===== src/rtl/fifo_serial_tx.sv =====
// fifo_serial_tx
//   Pops 9-bit words from an upstream FIFO and sends each one as a serial
//   frame: start bit (0), 9 data bits LSB first, optional even-parity bit,
//   stop bit (1). The line idles high.
//
// Ports
//   clock  sole clock, rising edge
//   reset  asynchronous, active-low
//   pin    upstream FIFO not-empty (din valid)
//   din    word at the upstream FIFO read pointer
//   sin    stall to upstream FIFO; 0 = pop one word at this edge
//   txd    serial line (registered)
//   busy   frame in progress (registered)
//   TM     scan test mode; freezes the transmitter and shifts the data register
//   SI     scan serial in
//   SO     scan serial out (data register bit 8)
//
// State   | meaning
// IDLE    | line high, waiting for a word; only state that pops
// START   | sending start bit
// DATA    | sending 9 data bits, LSB first
// PARITY  | sending even parity of the loaded word
// STOP    | sending stop bit
module fifo_serial_tx #(
  parameter int unsigned CLKS_PER_BIT = 4,
  parameter int unsigned PARITY_EN    = 1
) (
  input  logic       clock,
  input  logic       reset,
  input  logic       pin,
  input  logic [8:0] din,
  output logic       sin,
  output logic       txd,
  output logic       busy,
  input  logic       TM,
  input  logic       SI,
  output logic       SO
);

  localparam int unsigned   CW       = (CLKS_PER_BIT > 1) ? $clog2(CLKS_PER_BIT) : 1;
  localparam logic [CW-1:0] CYC_LAST = CW'(CLKS_PER_BIT - 1);
  localparam logic [CW-1:0] CYC_ONE  = CW'(1);
  localparam logic [3:0]    IDX_LAST = 4'd8;

  typedef enum logic [2:0] {IDLE, START, DATA, PARITY, STOP} state_t;

  state_t        state_q, state_d;
  logic [CW-1:0] cyc_q, cyc_d;
  logic [3:0]    idx_q, idx_d;
  logic [8:0]    sh_q, sh_d;
  logic          par_q, par_d;
  logic          txd_q, txd_d;
  logic          busy_q, busy_d;
  logic          pop;
  logic          bit_end;

  // Reset is folded in so that no pop can be requested while held in reset.
  assign sin     = ~(reset & (state_q == IDLE) & pin & ~TM);
  assign pop     = ~sin;
  assign bit_end = (cyc_q == CYC_LAST);
  assign txd     = txd_q;
  assign busy    = busy_q;
  assign SO      = sh_q[8];

  always_ff @(posedge clock or negedge reset) begin
    if (!reset) begin
      state_q <= IDLE;
      cyc_q   <= '0;
      idx_q   <= '0;
      sh_q    <= '0;
      par_q   <= 1'b0;
      txd_q   <= 1'b1;
      busy_q  <= 1'b0;
    end else begin
      state_q <= state_d;
      cyc_q   <= cyc_d;
      idx_q   <= idx_d;
      sh_q    <= sh_d;
      par_q   <= par_d;
      txd_q   <= txd_d;
      busy_q  <= busy_d;
    end
  end

  // txd only changes at bit boundaries, so a scan pulse in the middle of a
  // bit keeps the bit on the line intact; later bits come from whatever the
  // shift register holds after the scan.
  always_comb begin
    state_d = state_q;
    cyc_d   = cyc_q;
    idx_d   = idx_q;
    sh_d    = sh_q;
    par_d   = par_q;
    txd_d   = txd_q;
    busy_d  = busy_q;
    if (TM) begin
      sh_d = {sh_q[7:0], SI};
    end else begin
      case (state_q)
        IDLE: begin
          if (pop) begin
            sh_d    = din;
            par_d   = ^din;
            cyc_d   = '0;
            idx_d   = '0;
            txd_d   = 1'b0;
            busy_d  = 1'b1;
            state_d = START;
          end
        end
        START: begin
          if (bit_end) begin
            cyc_d   = '0;
            txd_d   = sh_q[0];
            state_d = DATA;
          end else begin
            cyc_d = cyc_q + CYC_ONE;
          end
        end
        DATA: begin
          if (bit_end) begin
            cyc_d = '0;
            sh_d  = {1'b0, sh_q[8:1]};
            if (idx_q == IDX_LAST) begin
              idx_d = '0;
              if (PARITY_EN != 0) begin
                txd_d   = par_q;
                state_d = PARITY;
              end else begin
                txd_d   = 1'b1;
                state_d = STOP;
              end
            end else begin
              idx_d = idx_q + 4'd1;
              txd_d = sh_q[1];
            end
          end else begin
            cyc_d = cyc_q + CYC_ONE;
          end
        end
        PARITY: begin
          if (bit_end) begin
            cyc_d   = '0;
            txd_d   = 1'b1;
            state_d = STOP;
          end else begin
            cyc_d = cyc_q + CYC_ONE;
          end
        end
        STOP: begin
          if (bit_end) begin
            cyc_d   = '0;
            txd_d   = 1'b1;
            busy_d  = 1'b0;
            state_d = IDLE;
          end else begin
            cyc_d = cyc_q + CYC_ONE;
          end
        end
        default: begin
          state_d = IDLE;
          txd_d   = 1'b1;
          busy_d  = 1'b0;
        end
      endcase
    end
  end

endmodule


===== config.mk =====
export PLATFORM = ihp-sg13g2
export DESIGN_NAME = fifo_serial_tx
export DESIGN_NICKNAME = d
export VERILOG_FILES = /design/src/rtl/fifo_serial_tx.sv
export SDC_FILE = /design/constraint.sdc
export NUM_CORES = 1
export LEC_CHECK = 0
export BUFFER_PORTS_ARGS = -buffer_cell sg13g2_buf_2
export CAP_MARGIN = 20
export CORE_AREA = 18 18 82 85
export DETAILED_ROUTE_END_ITERATION = 7
export DIE_AREA = 0 0 100 103
export PLACE_DENSITY_LB_ADDON = 0.2
export SLEW_MARGIN = 30
export SYNTH_ARGS = -nofsm -noshare
export SYNTH_HDL_FRONTEND = slang
export SYNTH_SLANG_ARGS = --single-unit

===== constraint.sdc =====
create_clock -name clock -period 2.3 [get_ports clock]
set_clock_uncertainty 0.2 [all_clocks]
set_input_delay 0.23 -clock clock [delete_from_list [all_inputs] [get_ports clock]]
set_output_delay 0.23 -clock clock [all_outputs]
set_load 0.02 [all_outputs]

===== ihp-sg13g2_excerpts/config.mk =====
# From ihp-sg13g2/config.mk (excerpt)
# The design's config.mk overrides what is set with ?=.
export DONT_USE_CELLS += \
sg13g2_lgcp_1 \
sg13g2_sighold \
sg13g2_slgcp_1 \
sg13g2_dfrbp_2
export IO_PLACER_V ?= Metal2
export IO_PLACER_H ?= Metal3
export CORE_MARGIN ?= 17.5
export PLACE_DENSITY ?= 0.65
export MIN_ROUTING_LAYER    ?= Metal2
export MAX_ROUTING_LAYER    ?= Metal5

===== ihp-sg13g2_excerpts/tech.lef =====
# From ihp-sg13g2/lef/sg13g2_tech.lef (excerpt)
LAYER Metal1
  TYPE ROUTING ;
  DIRECTION HORIZONTAL ;
  PITCH 0.42 ;
  WIDTH 0.16 ;
END Metal1
LAYER Metal2
  TYPE ROUTING ;
  DIRECTION VERTICAL ;
  PITCH 0.48 ;
  WIDTH 0.20 ;
END Metal2
LAYER Metal3
  TYPE ROUTING ;
  DIRECTION HORIZONTAL ;
  PITCH 0.42 ;
  WIDTH 0.20 ;
END Metal3
LAYER Metal4
  TYPE ROUTING ;
  DIRECTION VERTICAL ;
  PITCH 0.48 ;
  WIDTH 0.20 ;
END Metal4
LAYER Metal5
  TYPE ROUTING ;
  DIRECTION HORIZONTAL ;
  PITCH 0.42 ;
  WIDTH 0.20 ;
END Metal5
# From ihp-sg13g2/lef/sg13g2_stdcell.lef (excerpt)
SITE CoreSite
  CLASS CORE ;
  SIZE 0.48 BY 3.78 ;
END CoreSite

===== ihp-sg13g2_excerpts/setRC.tcl =====
# From ihp-sg13g2/setRC.tcl (excerpt)
# Resistance in kohm and capacitance in pF, per um of wire. Final timing uses extracted values instead.
set_layer_rc -layer Metal2 -resistance 2.53519E-03 -capacitance 1.69121E-04
set_layer_rc -layer Metal3 -resistance 1.54329E-03 -capacitance 1.82832E-04
set_layer_rc -layer Metal4 -resistance 6.31424E-04 -capacitance 1.66454E-04
set_layer_rc -layer Metal5 -resistance 6.84051E-04 -capacitance 8.57431E-05
set_wire_rc -signal -resistance 2.07259E-03 -capacitance 1.73072E-04
set_wire_rc -clock -resistance 2.48603E-03 -capacitance 1.44812E-04

===== ihp-sg13g2_excerpts/cells.lib =====
/* An excerpt, not the whole library; the values are those that the flow read. It holds, for a
   selection of cell families, the type with the most instances after synthesis of run 1. Some cells
   of the worst setup path after synthesis of run 1 are included. Some of that path's arcs have
   their delay table, in full. Other cells, attributes and tables are omitted. */
/* ihp-sg13g2/lib/sg13g2_stdcell_typ_1p20V_25C.lib */
library (sg13g2_stdcell_typ_1p20V_25C) {
  delay_model : table_lookup;
  capacitive_load_unit (1,pf);
  leakage_power_unit : "1pW";
  time_unit : "1ns";
  voltage_unit : "1V";
  input_threshold_pct_fall : 50;
  input_threshold_pct_rise : 50;
  nom_temperature : 25;
  nom_voltage : 1.2;
  output_threshold_pct_fall : 50;
  output_threshold_pct_rise : 50;
  slew_lower_threshold_pct_fall : 20;
  slew_lower_threshold_pct_rise : 20;
  slew_upper_threshold_pct_fall : 80;
  slew_upper_threshold_pct_rise : 80;
  operating_conditions (sg13g2_stdcell_typ_1p20V_25C) {
    process : 1;
    temperature : 25;
    voltage : 1.2;
  }
  lu_table_template (TIMING_DELAY_7x7ds1) {
    variable_1 : input_net_transition;
    variable_2 : total_output_net_capacitance;
  }
  cell (sg13g2_buf_1) {
    area : 7.2576;
    pin (X) {
      direction : "output";
      function : "A";
      timing () {
        related_pin : "A";
        timing_sense : positive_unate;
        timing_type : combinational;
        cell_fall (TIMING_DELAY_7x7ds1) {
          index_1 ("0.0186, 0.0966, 0.174, 0.3294, 0.6408, 1.263, 2.5074");
          index_2 ("0.001, 0.0234, 0.039, 0.0648, 0.108, 0.18, 0.3");
          values ( \
            "0.0526983, 0.107891, 0.142774, 0.200168, 0.296146, 0.455843, 0.722237", \
            "0.0854813, 0.142136, 0.177085, 0.234525, 0.330515, 0.491617, 0.756459", \
            "0.105421, 0.163464, 0.198522, 0.256115, 0.352066, 0.511884, 0.778005", \
            "0.132725, 0.194589, 0.229552, 0.287209, 0.383192, 0.54323, 0.809102", \
            "0.16867, 0.237272, 0.27227, 0.32979, 0.425438, 0.585066, 0.851331", \
            "0.212305, 0.292907, 0.329177, 0.387075, 0.482603, 0.641712, 0.908017", \
            "0.262584, 0.362418, 0.402889, 0.463657, 0.559591, 0.719389, 0.985341" \
          );
        }
      }
    }
    pin (A) {
      direction : "input";
      capacitance : 0.00226339;
    }
  }
  cell (sg13g2_dfrbpq_1) {
    area : 48.9888;
    cell_leakage_power : 510.516;
    pin (Q) {
      direction : "output";
      function : "IQ";
    }
    pin (CLK) {
      direction : "input";
      capacitance : 0.00276968;
    }
    pin (D) {
      direction : "input";
      capacitance : 0.00141962;
    }
    pin (RESET_B) {
      direction : "input";
      capacitance : 0.00508666;
    }
    ff (IQ,IQN) {
      clear : "RESET_B'";
      clocked_on : "CLK";
      next_state : "D";
    }
  }
  cell (sg13g2_inv_1) {
    area : 5.4432;
    cell_leakage_power : 63.0032;
    pin (Y) {
      direction : "output";
      function : "!(A)";
    }
    pin (A) {
      direction : "input";
      capacitance : 0.00286745;
    }
  }
  cell (sg13g2_mux2_1) {
    area : 18.144;
    cell_leakage_power : 246.339;
    pin (X) {
      direction : "output";
      function : "(!S*A0)+(S*A1)";
    }
    pin (A0) {
      direction : "input";
      capacitance : 0.00278055;
    }
    pin (A1) {
      direction : "input";
      capacitance : 0.00288461;
    }
    pin (S) {
      direction : "input";
      capacitance : 0.00505031;
    }
  }
  cell (sg13g2_nor4_2) {
    area : 21.7728;
    pin (Y) {
      direction : "output";
      function : "!(A+B+C+D)";
      timing () {
        related_pin : "B";
        timing_sense : negative_unate;
        timing_type : combinational;
        cell_rise (TIMING_DELAY_7x7ds1) {
          index_1 ("0.0186, 0.0966, 0.174, 0.3294, 0.6408, 1.263, 2.5074");
          index_2 ("0.001, 0.0468, 0.078, 0.1296, 0.216, 0.36, 0.6");
          values ( \
            "0.106402, 0.381209, 0.565723, 0.870422, 1.38039, 2.23012, 3.64633", \
            "0.131772, 0.407908, 0.592791, 0.898184, 1.40872, 2.25888, 3.6756", \
            "0.148284, 0.429142, 0.614416, 0.91995, 1.43094, 2.28123, 3.69725", \
            "0.171035, 0.469407, 0.655678, 0.961455, 1.47611, 2.32276, 3.73989", \
            "0.198486, 0.541047, 0.735455, 1.04524, 1.55715, 2.40812, 3.82583", \
            "0.229612, 0.652975, 0.869757, 1.19948, 1.724, 2.5772, 3.99471", \
            "0.283305, 0.82364, 1.08197, 1.45514, 2.02385, 2.90841, 4.33699" \
          );
        }
      }
    }
    pin (A) {
      direction : "input";
      capacitance : 0.00575888;
    }
    pin (B) {
      direction : "input";
      capacitance : 0.00571716;
    }
    pin (C) {
      direction : "input";
      capacitance : 0.00567206;
    }
    pin (D) {
      direction : "input";
      capacitance : 0.00553397;
    }
  }
  cell (sg13g2_o21ai_1) {
    area : 9.072;
    cell_leakage_power : 126.64;
    pin (Y) {
      direction : "output";
      function : "!((A1+A2)*B1)";
    }
    pin (A1) {
      direction : "input";
      capacitance : 0.00337155;
    }
    pin (A2) {
      direction : "input";
      capacitance : 0.0033406;
    }
    pin (B1) {
      direction : "input";
      capacitance : 0.00320963;
    }
  }
}

== Use of the excerpt's cells after synthesis of run 1 ==
{| class="wikitable"
|+ Instances and area
! library cell !! number !! total area (µm²)
|-
| o21ai_1 || 23 || 208.7
|-
| dfrbpq_1 || 21 || 1028.8
|-
| mux2_1 || 13 || 235.9
|-
| inv_1 || 13 || 70.8
|-
| buf_1 || 3 || 21.8
|-
| nor4_2 || 2 || 43.5
|-
| types not in the excerpt (20) || 74 || 803.4
|-
| total || 149 || 2412.7
|}

== Worst setup path after synthesis of run 1, arc by arc ==
No wires, ideal clock.

* Path type: input-to-output
* Arrival at the input port: 0.2300 ns

{| class="wikitable"
|+ Arc by arc
! library cell !! arc !! edges !! input slew (ns) !! fanout !! load capacitance (pF) !! arc delay (ns)
|-
| buf_1 || A to X || fall to fall || 0.0000 || 10 || 0.0341 || 0.1237
|-
| nor4_2 || B to Y || fall to rise || 0.1116 || 5 || 0.0171 || 0.2325
|-
| inv_1 || A to Y || rise to fall || 0.2068 || 1 || 0.0200 || 0.1460
|}

* Data arrival time: 0.7322 ns
* Required time: 1.8700 ns
* Setup slack: 1.1378 ns

==> results of run 1 <==
path summary, 6_finish.rpt:
check,startpoint,endpoint,slack (ns)
setup / recovery,state_q[1]$_DFFE_PN0P_,sin,0.70
min in group clock,din[8],sh_q[8]$_DFFE_PN0P_,0.05
setup reg to reg,state_q[2]$_DFFE_PN0P_,sh_q[0]$_DFFE_PN0P_,0.85
max in group asynchronous,reset,sh_q[6]$_DFFE_PN0P_,1.36
hold / removal,reset,state_q[2]$_DFFE_PN0P_,0.04
hold reg to reg,sh_q[8]$_DFFE_PN0P_,sh_q[8]$_DFFE_PN0P_,0.13
flip-flops by register name (all words and copies together), names as in the netlist:
signal and cells:
sh_q 9, idx_q 4, state_q 3, cyc_q 2
busy 1, par_q 1, txd 1
area by class of cell:
class | count | share of cell area (%)
clock buffers | 5 | 1.75
inverters | 13 | 2.73
flip-flops and latches | 21 | 39.7
multi-input cells | 107 | 45.9
clock inverters | 3 | 0.629
repair buffers | 29 | 9.30
stage by stage:
step / cells / setup WS [ns]
after floorplan: 149 / 1.14
after global placement: 170 / 0.903
after detailed placement: 170 / 0.874
after CTS: 178 / 0.692
after global routing: 178 / 0.585
final: 178 / 0.696
worst register-to-register path: cells and delay by family (launching register included):
kind	cells	stage delay, ns
buf+inv	1	0.22
flops	1	0.25
mux	3	0.40
simple gates	2	0.29
where the power goes:
| group | switching [uW] | internal (uW) | total, uW |
|---|---|---|---|
| Sequential | 84.7 | 675 | 759 |
| Clock | 81.4 | 47.4 | 129 |
| Combinational | 224 | 184 | 407 |
| Total | 390 | 906 | 1300 |
cells in the mapped netlist (4+ instances only):
cell type | n | area share (%)
o21ai_1 | 23 | 8.6
dfrbpq_1 | 21 | 43
inv_1 | 13 | 2.9
mux2_1 | 13 | 9.8
a22oi_1 | 11 | 4.9
nor2_1 | 10 | 3.0
nand2_1 | 9 | 2.7
a21oi_1 | 6 | 2.3
nand3_1 | 6 | 2.3
xnor2_1 | 6 | 3.6
a21o_1 | 4 | 2.1
xor2_1 | 4 | 2.4
kinds of logic (layout without fill, tap and decap cells):
logic type / Yosys count / after routing / share of synthesized area (%)
compound gates: 45 / 45 / 18.6
simple gates: 39 / 39 / 15.0
flops: 21 / 21 / 42.6
buf+inv: 21 / 50 / 7.97
mux: 13 / 13 / 9.78
xor+xnor: 10 / 10 / 6.02
layer usage:
| metal | GRT usage [%] | vias up | part of all wire [%] |
|---|---|---|---|
| Metal5 | 0 | - | 0 |
| Metal1 | - | 592 | - |
| Metal2 | 17.0 | 537 | 52 |
| Metal3 | 9.54 | 50 | 41 |
| Metal4 | 0.737 | 0 | 6.6 |
==> results.cfg, run 1 <==
[run_status]
status = completed

[critical_path]
worst-path-stages = 5
required_ns = 1.87
critPathKind = reg -> out
endpoint_kind = primary output
slowest_stage = nor4_2
crit_fanout = 8
cp-start-kind = register
crit_buf_inv = 3
r2r_cells = 6
crit_arrival_ns = 1.17
slowest_delay_ns = 0.23
cp_top_family = simple AND/OR/NAND/NOR gates
path_cells = buf_1 > or2_1 > nor4_2 > inv_1 > buf_2

[detailed_routing]
routedWlPerCell_um = 24.9
wl_metal2_um = 2310
drt-pass1-iter-count = 4
wirelength_um = 4430
wl_metal3_um = 1830
vias_per_cell = 6.62
first_iter_violations = 113
dr_total_vias = 1179
routed-wl-metal4_um = 292
drc = 0
ant_nets = 0

[global_routing]
overflow = 0
grt_pass1_wl_um = 7440
grt_pass1_vias = 1213
grt_max_degree = 9
groute.usage.overall_pct = 6.63
grt_antenna_before_repair = 0

[synthesis]
syn_area_per_cell_sq_um = 16.2
yosysSeqAreaShare_pct = 42.6
synthDistinctLibCells = 26
ys_ff_latch = 21
yosysWarnings = 1
synthesis.instances = 149
synth_area_sq_um = 2410
yosys_most_used_dff = dfrbpq_1
synth_nets = 163

[floorplan]
core-area_sq_um = 4070
die_area_sq_um = 10300
io_pins = 18
rows = 17
tap_cells = 0
dieHeight_um = 103
die_w_um = 100
initial_core_util_pct = 59.3

[sta]
hold_viol = 0
fmax_ghz = 0.623
fin_crit_ns = 1.60
rsz0062_at_grt = false
drv_slew = 0
finalSetupViolations = 0
fin_crit_sh_pct = 69.7
drv_fanout = 0
hold_ws_ns = 0.0445
worst_pin_slew_ns = 0.267
slew_headroom_pct = 89.4
fin_tns_setup_ns = 0

[power_and_ir_drop]
ir_drop_v = 0.00530
power.total_uw = 1300
p_per_area_nw_per_um2 = 499
power_leakage_uw = 0.104

[cells_and_area]
fin_nets = 191
drive_gt1_share_pct = 15.2
final_cell_mix = o21ai_1 (23), buf_2 (22), dfrbpq_1 (21)
syn_to_final_growth_pct = 7.52
final_common_cell = o21ai_1
register_area_sq_um = 1030
utilization_pct = 63.7
multi_input_area_sq_um = 1190
fillCellCount = 211
design_area_sq_um = 2590
antenna_cells = 0

[clock_tree]
h-tree-depth = 2
clock_sinks = 21
clockBufferDepth = 2
clock-root-buffer = buf_2
cts_resized = 0
cts_tree = done
cts_setup_buffers = 0
clock_latency_ns = 0.20
path_clk_slew_ns = 0.07
hold_buffers = 0
cts_buffers = 5

[placed_design]
dp_hpwl_um = 3530
port_buffers = 17
gp_congestion = 0.502
placed_cell_area_sq_um = 2530

[hold_path]
hp-class = in -> async

[flow_run]
cap_violations = 0
Power figures use the tool's default switching activity.
==> run 2: changes to the inputs <==
--- a/config.mk
+++ b/config.mk
@@ -7,9 +7,9 @@
 export LEC_CHECK = 0
 export BUFFER_PORTS_ARGS = -buffer_cell sg13g2_buf_2
 export CAP_MARGIN = 20
-export CORE_AREA = 18 18 82 85
+export CORE_AREA = 18 18 88 91
 export DETAILED_ROUTE_END_ITERATION = 7
-export DIE_AREA = 0 0 100 103
+export DIE_AREA = 0 0 106 109
 export PLACE_DENSITY_LB_ADDON = 0.2
 export SLEW_MARGIN = 30
 export SYNTH_ARGS = -nofsm -noshare
==> constraint.sdc (replaced) <==
create_clock -name clock -period 1.3 [get_ports clock]
set_clock_uncertainty 0.2 [all_clocks]
set_input_delay 0.13 -clock clock [delete_from_list [all_inputs] [get_ports clock]]
set_output_delay 0.13 -clock clock [all_outputs]
set_load 0.02 [all_outputs]
==> run 2 against run 1 <==
  * Core utilization is 9.5 points lower
  * Register-to-register slack worse by 0.76 ns
  * Sequential cell count stayed put
  * Non-clock buffer count is 10 higher
  * Combinational power is 81% higher
  * Sequential power is 78% higher
  * Routed wire length is 3.8% lower
  * Sequential share of layout area is 1.6 points lower
  * Clock power is 130% higher
  * Design area is 4.5% higher
  * Largest cell class unchanged
  * Highest routed layer unchanged
==> results.cfg, run 2 (synthesis gave the netlist of run 1 again) <==
[clock_tree]
clock_sinks = 21
path_clk_slew_ns = 0.04
clock_latency_ns = 0.19
cts_buffers = 5
clockBufferDepth = 2
clock-root-buffer = buf_4
h-tree-depth = 2
cts_tree = done

[cells_and_area]
layout.cells.non_filler = 188
final_common_cell = o21ai_1
antenna_cells = 0
top_register = sh_q
largest_reg_flops = 9
final_cell_mix = o21ai_1 (23), dfrbpq_1 (20), buf_2 (20)
top_regs = sh_q: 9 flops, idx_q: 4 flops, state_q: 3 flops
fin_nets = 201
drive_gt1_share_pct = 16.5
syn_to_final_growth_pct = 12.3

[detailed_routing]
wirelength_um = 4260
routedWlPerCell_um = 22.7
drt-pass1-iter-count = 4
vias_per_cell = 6.11
routed-wl-metal4_um = 85
drc = 0
wl_metal2_um = 2360
dr_total_vias = 1148
wl_metal3_um = 1820
ant_nets = 0
first_iter_violations = 78

[sta]
fin_crit_sh_pct = 95.9
rsz0062_at_grt = false
finalSetupViolations = 0
drv_fanout = 0
fmax_ghz = 0.802
hold_viol = 0
drv_slew = 0
fin_tns_setup_ns = 0
fin_crit_ns = 1.25
hold_ws_ns = 0.0282
worst_pin_slew_ns = 0.234
slew_headroom_pct = 90.7

[power_and_ir_drop]
ir_drop_v = 0.00755
power_leakage_uw = 0.154
p_per_area_nw_per_um2 = 880

[placed_design]
port_buffers = 17
dp_hpwl_um = 3300
post-place-cells = 175
gp_congestion = 0.502

[hold_path]
hp-start = SI
hp-class = in -> reg

[floorplan]
dieHeight_um = 109
core-area_sq_um = 5000
tap_cells = 0
io_pins = 18
initial_core_util_pct = 48.3
rows = 19
die_w_um = 106
die_area_sq_um = 11600

[global_routing]
groute.usage.overall_pct = 5.46
grt_pass1_wl_um = 7080
overflow = 0
grt_pass1_vias = 1191
grt_antenna_before_repair = 0
grt_max_degree = 9

[critical_path]
crit_arrival_ns = 1.12
critPathKind = in -> reg
cp-start-kind = input pin
endpoint_kind = register
required_ns = 1.17
critPathLaunch = din[8]
timing.rr.start = state_q[1]$_DFFE_PN0P_
crit_fanout = 2

[run_status]
status = completed

[flow_run]
cap_violations = 0
==> run 2: final timing paths <==
kind	slack [ns]	to	cells after the start
max	0.05	par_q$_DFFE_PN0P_	7
min	0.03	sh_q[0]$_DFFE_PN0P_	3
max reg2reg	0.09	txd$_DFFE_PN1P_	6
min reg2reg	0.12	sh_q[6]$_DFFE_PN0P_	2
max in group asynchronous	0.45	sh_q[1]$_DFFE_PN0P_	3
min in group asynchronous	0.11	state_q[0]$_DFFE_PN0P_	2
==> run 2: where the power goes <==
group,internal (uW),switching (uW)
Combinational,348,390
Clock,149,143
Sequential,1200,152
Total,1700,685
==> run 2: metrics by stage <==
step                      instance area, sq um  util (%)  power [uW]  worst slack [ns]
after floorplan                           2410         -        1930             0.205
after global placement                    2570      51.5        2050            0.0822
after detailed placement                  2570      51.5        2080            0.0831
after CTS                                 2690      53.9        2380            0.0216
after global routing                      2710      54.2        2530           0.00110
final                                     2710      54.2        2380            0.0537
==> run 2: cell type report <==
type,count,area (sq um)
Clock buffer,5,72.6
Clock inverter,3,16.3
Fill cell,285,2290
Inverter,13,70.8
Multi-Input combinational cell,107,1190
Sequential cell,21,1030
Timing Repair Buffer,39,328
==> run 2: metal layers <==
metal / vias up / part of all wire [%] / GRT usage (%)
Metal5: - / 0 / 0
Metal4: 0 / 2.0 / 0
Metal3: 18 / 43 / 8.26
Metal2: 520 / 55 / 14.2
Metal1: 610 / - / -
==> run 2: repair_timing <==
| action | CTS | global route |
|---|---|---|
| resized for setup | 0 | 1 |
| hold buffers | 1 | 0 |
| cloned | 0 | 0 |
| setup buffers | 2 | 2 |
| pin swaps | 2 | 3 |
| endpoints found under the hold margin | 1 | 0 |
| setup endpoints to repair | 1 | 6 |
==> run 2: critical path, cell delays in order <==
cell and delay [ns]:
dlygate4sd3_1 0.36, buf_2 0.09, xnor2_1 0.10, xnor2_1 0.11
xnor2_1 0.11, xnor2_1 0.10, mux2_1 0.11
==> run 3: changes to the inputs <==
--- a/config.mk
+++ b/config.mk
@@ -11,7 +11,9 @@
 export DETAILED_ROUTE_END_ITERATION = 7
 export DIE_AREA = 0 0 106 109
 export PLACE_DENSITY_LB_ADDON = 0.2
+export RECOVER_POWER = 50
 export SLEW_MARGIN = 30
 export SYNTH_ARGS = -nofsm -noshare
 export SYNTH_HDL_FRONTEND = slang
 export SYNTH_SLANG_ARGS = --single-unit
+export TNS_END_PERCENT = 5
==> run 3 against run 2 <==
  * Final cell count down 1.1%
  * Design area down 0.80%
  * Core utilization fell by 0.44 points
  * Global-route usage unchanged
  * Critical path type unchanged
  * Highest routed layer unchanged
==> results.cfg, run 3 (synthesis gave the netlist of run 1 again) <==
[detailed_routing]
vias_per_cell = 6.16
routedWlPerCell_um = 22.7
ant_nets = 0
drc = 0
first_iter_violations = 83
drt-pass1-iter-count = 4
dr_total_vias = 1145
wirelength_um = 4230

[clock_tree]
cts_buffers = 5
cts_tree = done
clockBufferDepth = 2
clock-root-buffer = buf_4
path_clk_slew_ns = 0.04
clock_sinks = 21
h-tree-depth = 2
clock_latency_ns = 0.19

[power_and_ir_drop]
ir_drop_v = 0.00759
p_per_area_nw_per_um2 = 884
power_leakage_uw = 0.156

[sta]
fin_crit_sh_pct = 95.7
hold_ws_ns = 0.0233
hold_viol = 0
slew_headroom_pct = 90.7
drv_slew = 0
drv_fanout = 0
worst_pin_slew_ns = 0.233
rsz0062_at_grt = true
fin_crit_ns = 1.24
fin_tns_setup_ns = 0
finalSetupViolations = 0
fmax_ghz = 0.804

[cells_and_area]
drive_gt1_share_pct = 14.5
final_common_cell = o21ai_1
utilization_pct = 53.8
final_cell_mix = o21ai_1 (23), dfrbpq_1 (20), buf_1 (20)
top_register = sh_q
top_regs = sh_q: 9 flops, idx_q: 4 flops, state_q: 3 flops
largest_reg_flops = 9
antenna_cells = 0
fin_nets = 199
syn_to_final_growth_pct = 11.4

[critical_path]
critPathKind = in -> reg
crit_arrival_ns = 1.12
endpoint_kind = register
crit_fanout = 2
cp-start-kind = input pin
required_ns = 1.17
ff2ff_setup_slack_ns = 0.08

[floorplan]
rows = 19
core-area_sq_um = 5000
tap_cells = 0
io_pins = 18
die_w_um = 106
initial_core_util_pct = 48.3
die_area_sq_um = 11600
dieHeight_um = 109

[global_routing]
grt_antenna_before_repair = 0
groute.usage.overall_pct = 5.46
use_metal3_pct = 8.26
gr-max-usage-layer = Metal2
overflow = 0
grt_pass1_vias = 1191
grt_max_degree = 9
groute.layer.metal4.usage_pct = 0
grt_pass1_wl_um = 7080
grt_use_metal2_pct = 14.2

[placed_design]
gp_congestion = 0.502
dp_hpwl_um = 3300
port_buffers = 17

[hold_path]
hp-class = in -> reg

[run_status]
status = completed

[flow_run]
cap_violations = 0
-- run 3: cell count changes in the layout (fill, tap and decap cells not counted) --
| cell | change |
|---|---|
| buf_2 | -4 |
| buf_1 | +2 |
-- run 3: through the flow --
stage          setup slack [ns]  area, sq um  instances  total power, uW
2_1_floorplan             0.205         2410        149             1930
3_3_place_gp             0.0822         2570        175             2050
3_5_place_dp             0.0831         2570        175             2080
4_1_cts                  0.0216         2690        186             2380
5_1_grt                -0.00941         2690        186             2520
6_report                 0.0560         2690        186             2380
-- run 3: power breakdown --
group	total, uW	internal, uW	switching, uW
Combinational	727	339	388
Clock	296	149	147
Sequential	1350	1200	150
-- run 3: path summary, 6_finish.rpt --
path                                                to                    from  depth (start not counted)
worst max-delay path                 par_q$_DFFE_PN0P_                  din[8]                          7
worst min-delay path               sh_q[0]$_DFFE_PN0P_                      SI                          3
worst max register to register         txd$_DFFE_PN1P_  state_q[1]$_DFFE_PN0P_                          6
worst min register to register     sh_q[8]$_DFFE_PN0P_     sh_q[8]$_DFFE_PN0P_                          2
max in group asynchronous          sh_q[1]$_DFFE_PN0P_                   reset                          3
min in group asynchronous       state_q[0]$_DFFE_PN0P_                   reset                          2
-- run 3: layout make-up --
| type | count | area [sq um] |
|---|---|---|
| Multi-Input combinational cell | 107 | 1190 |
| Timing Repair Buffer | 37 | 307 |
| Inverter | 13 | 70.8 |
| Fill cell | 284 | 2310 |
| Clock buffer | 5 | 72.6 |
| Clock inverter | 3 | 16.3 |
| Sequential cell | 21 | 1030 |
-- run 3: worst max-delay path, cell delays in order --
cell	delay [ns]
dlygate4sd3_1	0.36
buf_2	0.09
xnor2_1	0.10
xnor2_1	0.11
xnor2_1	0.11
xnor2_1	0.10
mux2_1	0.11
-- run 3: routing by layer --
metal	up-vias	routed length [um]
Metal2	519	2320
Metal1	607	-
Metal5	-	0
Metal3	19	1810
Metal4	0	91
-- run 3: timing repair --
action | CTS | global route
gates resized for setup | 0 | 1
endpoints found under the hold margin | 1 | 0
pin swaps | 2 | 1
hold buffers | 1 | 0
endpoints found under the setup margin | 1 | 6
setup buffers | 2 | 0
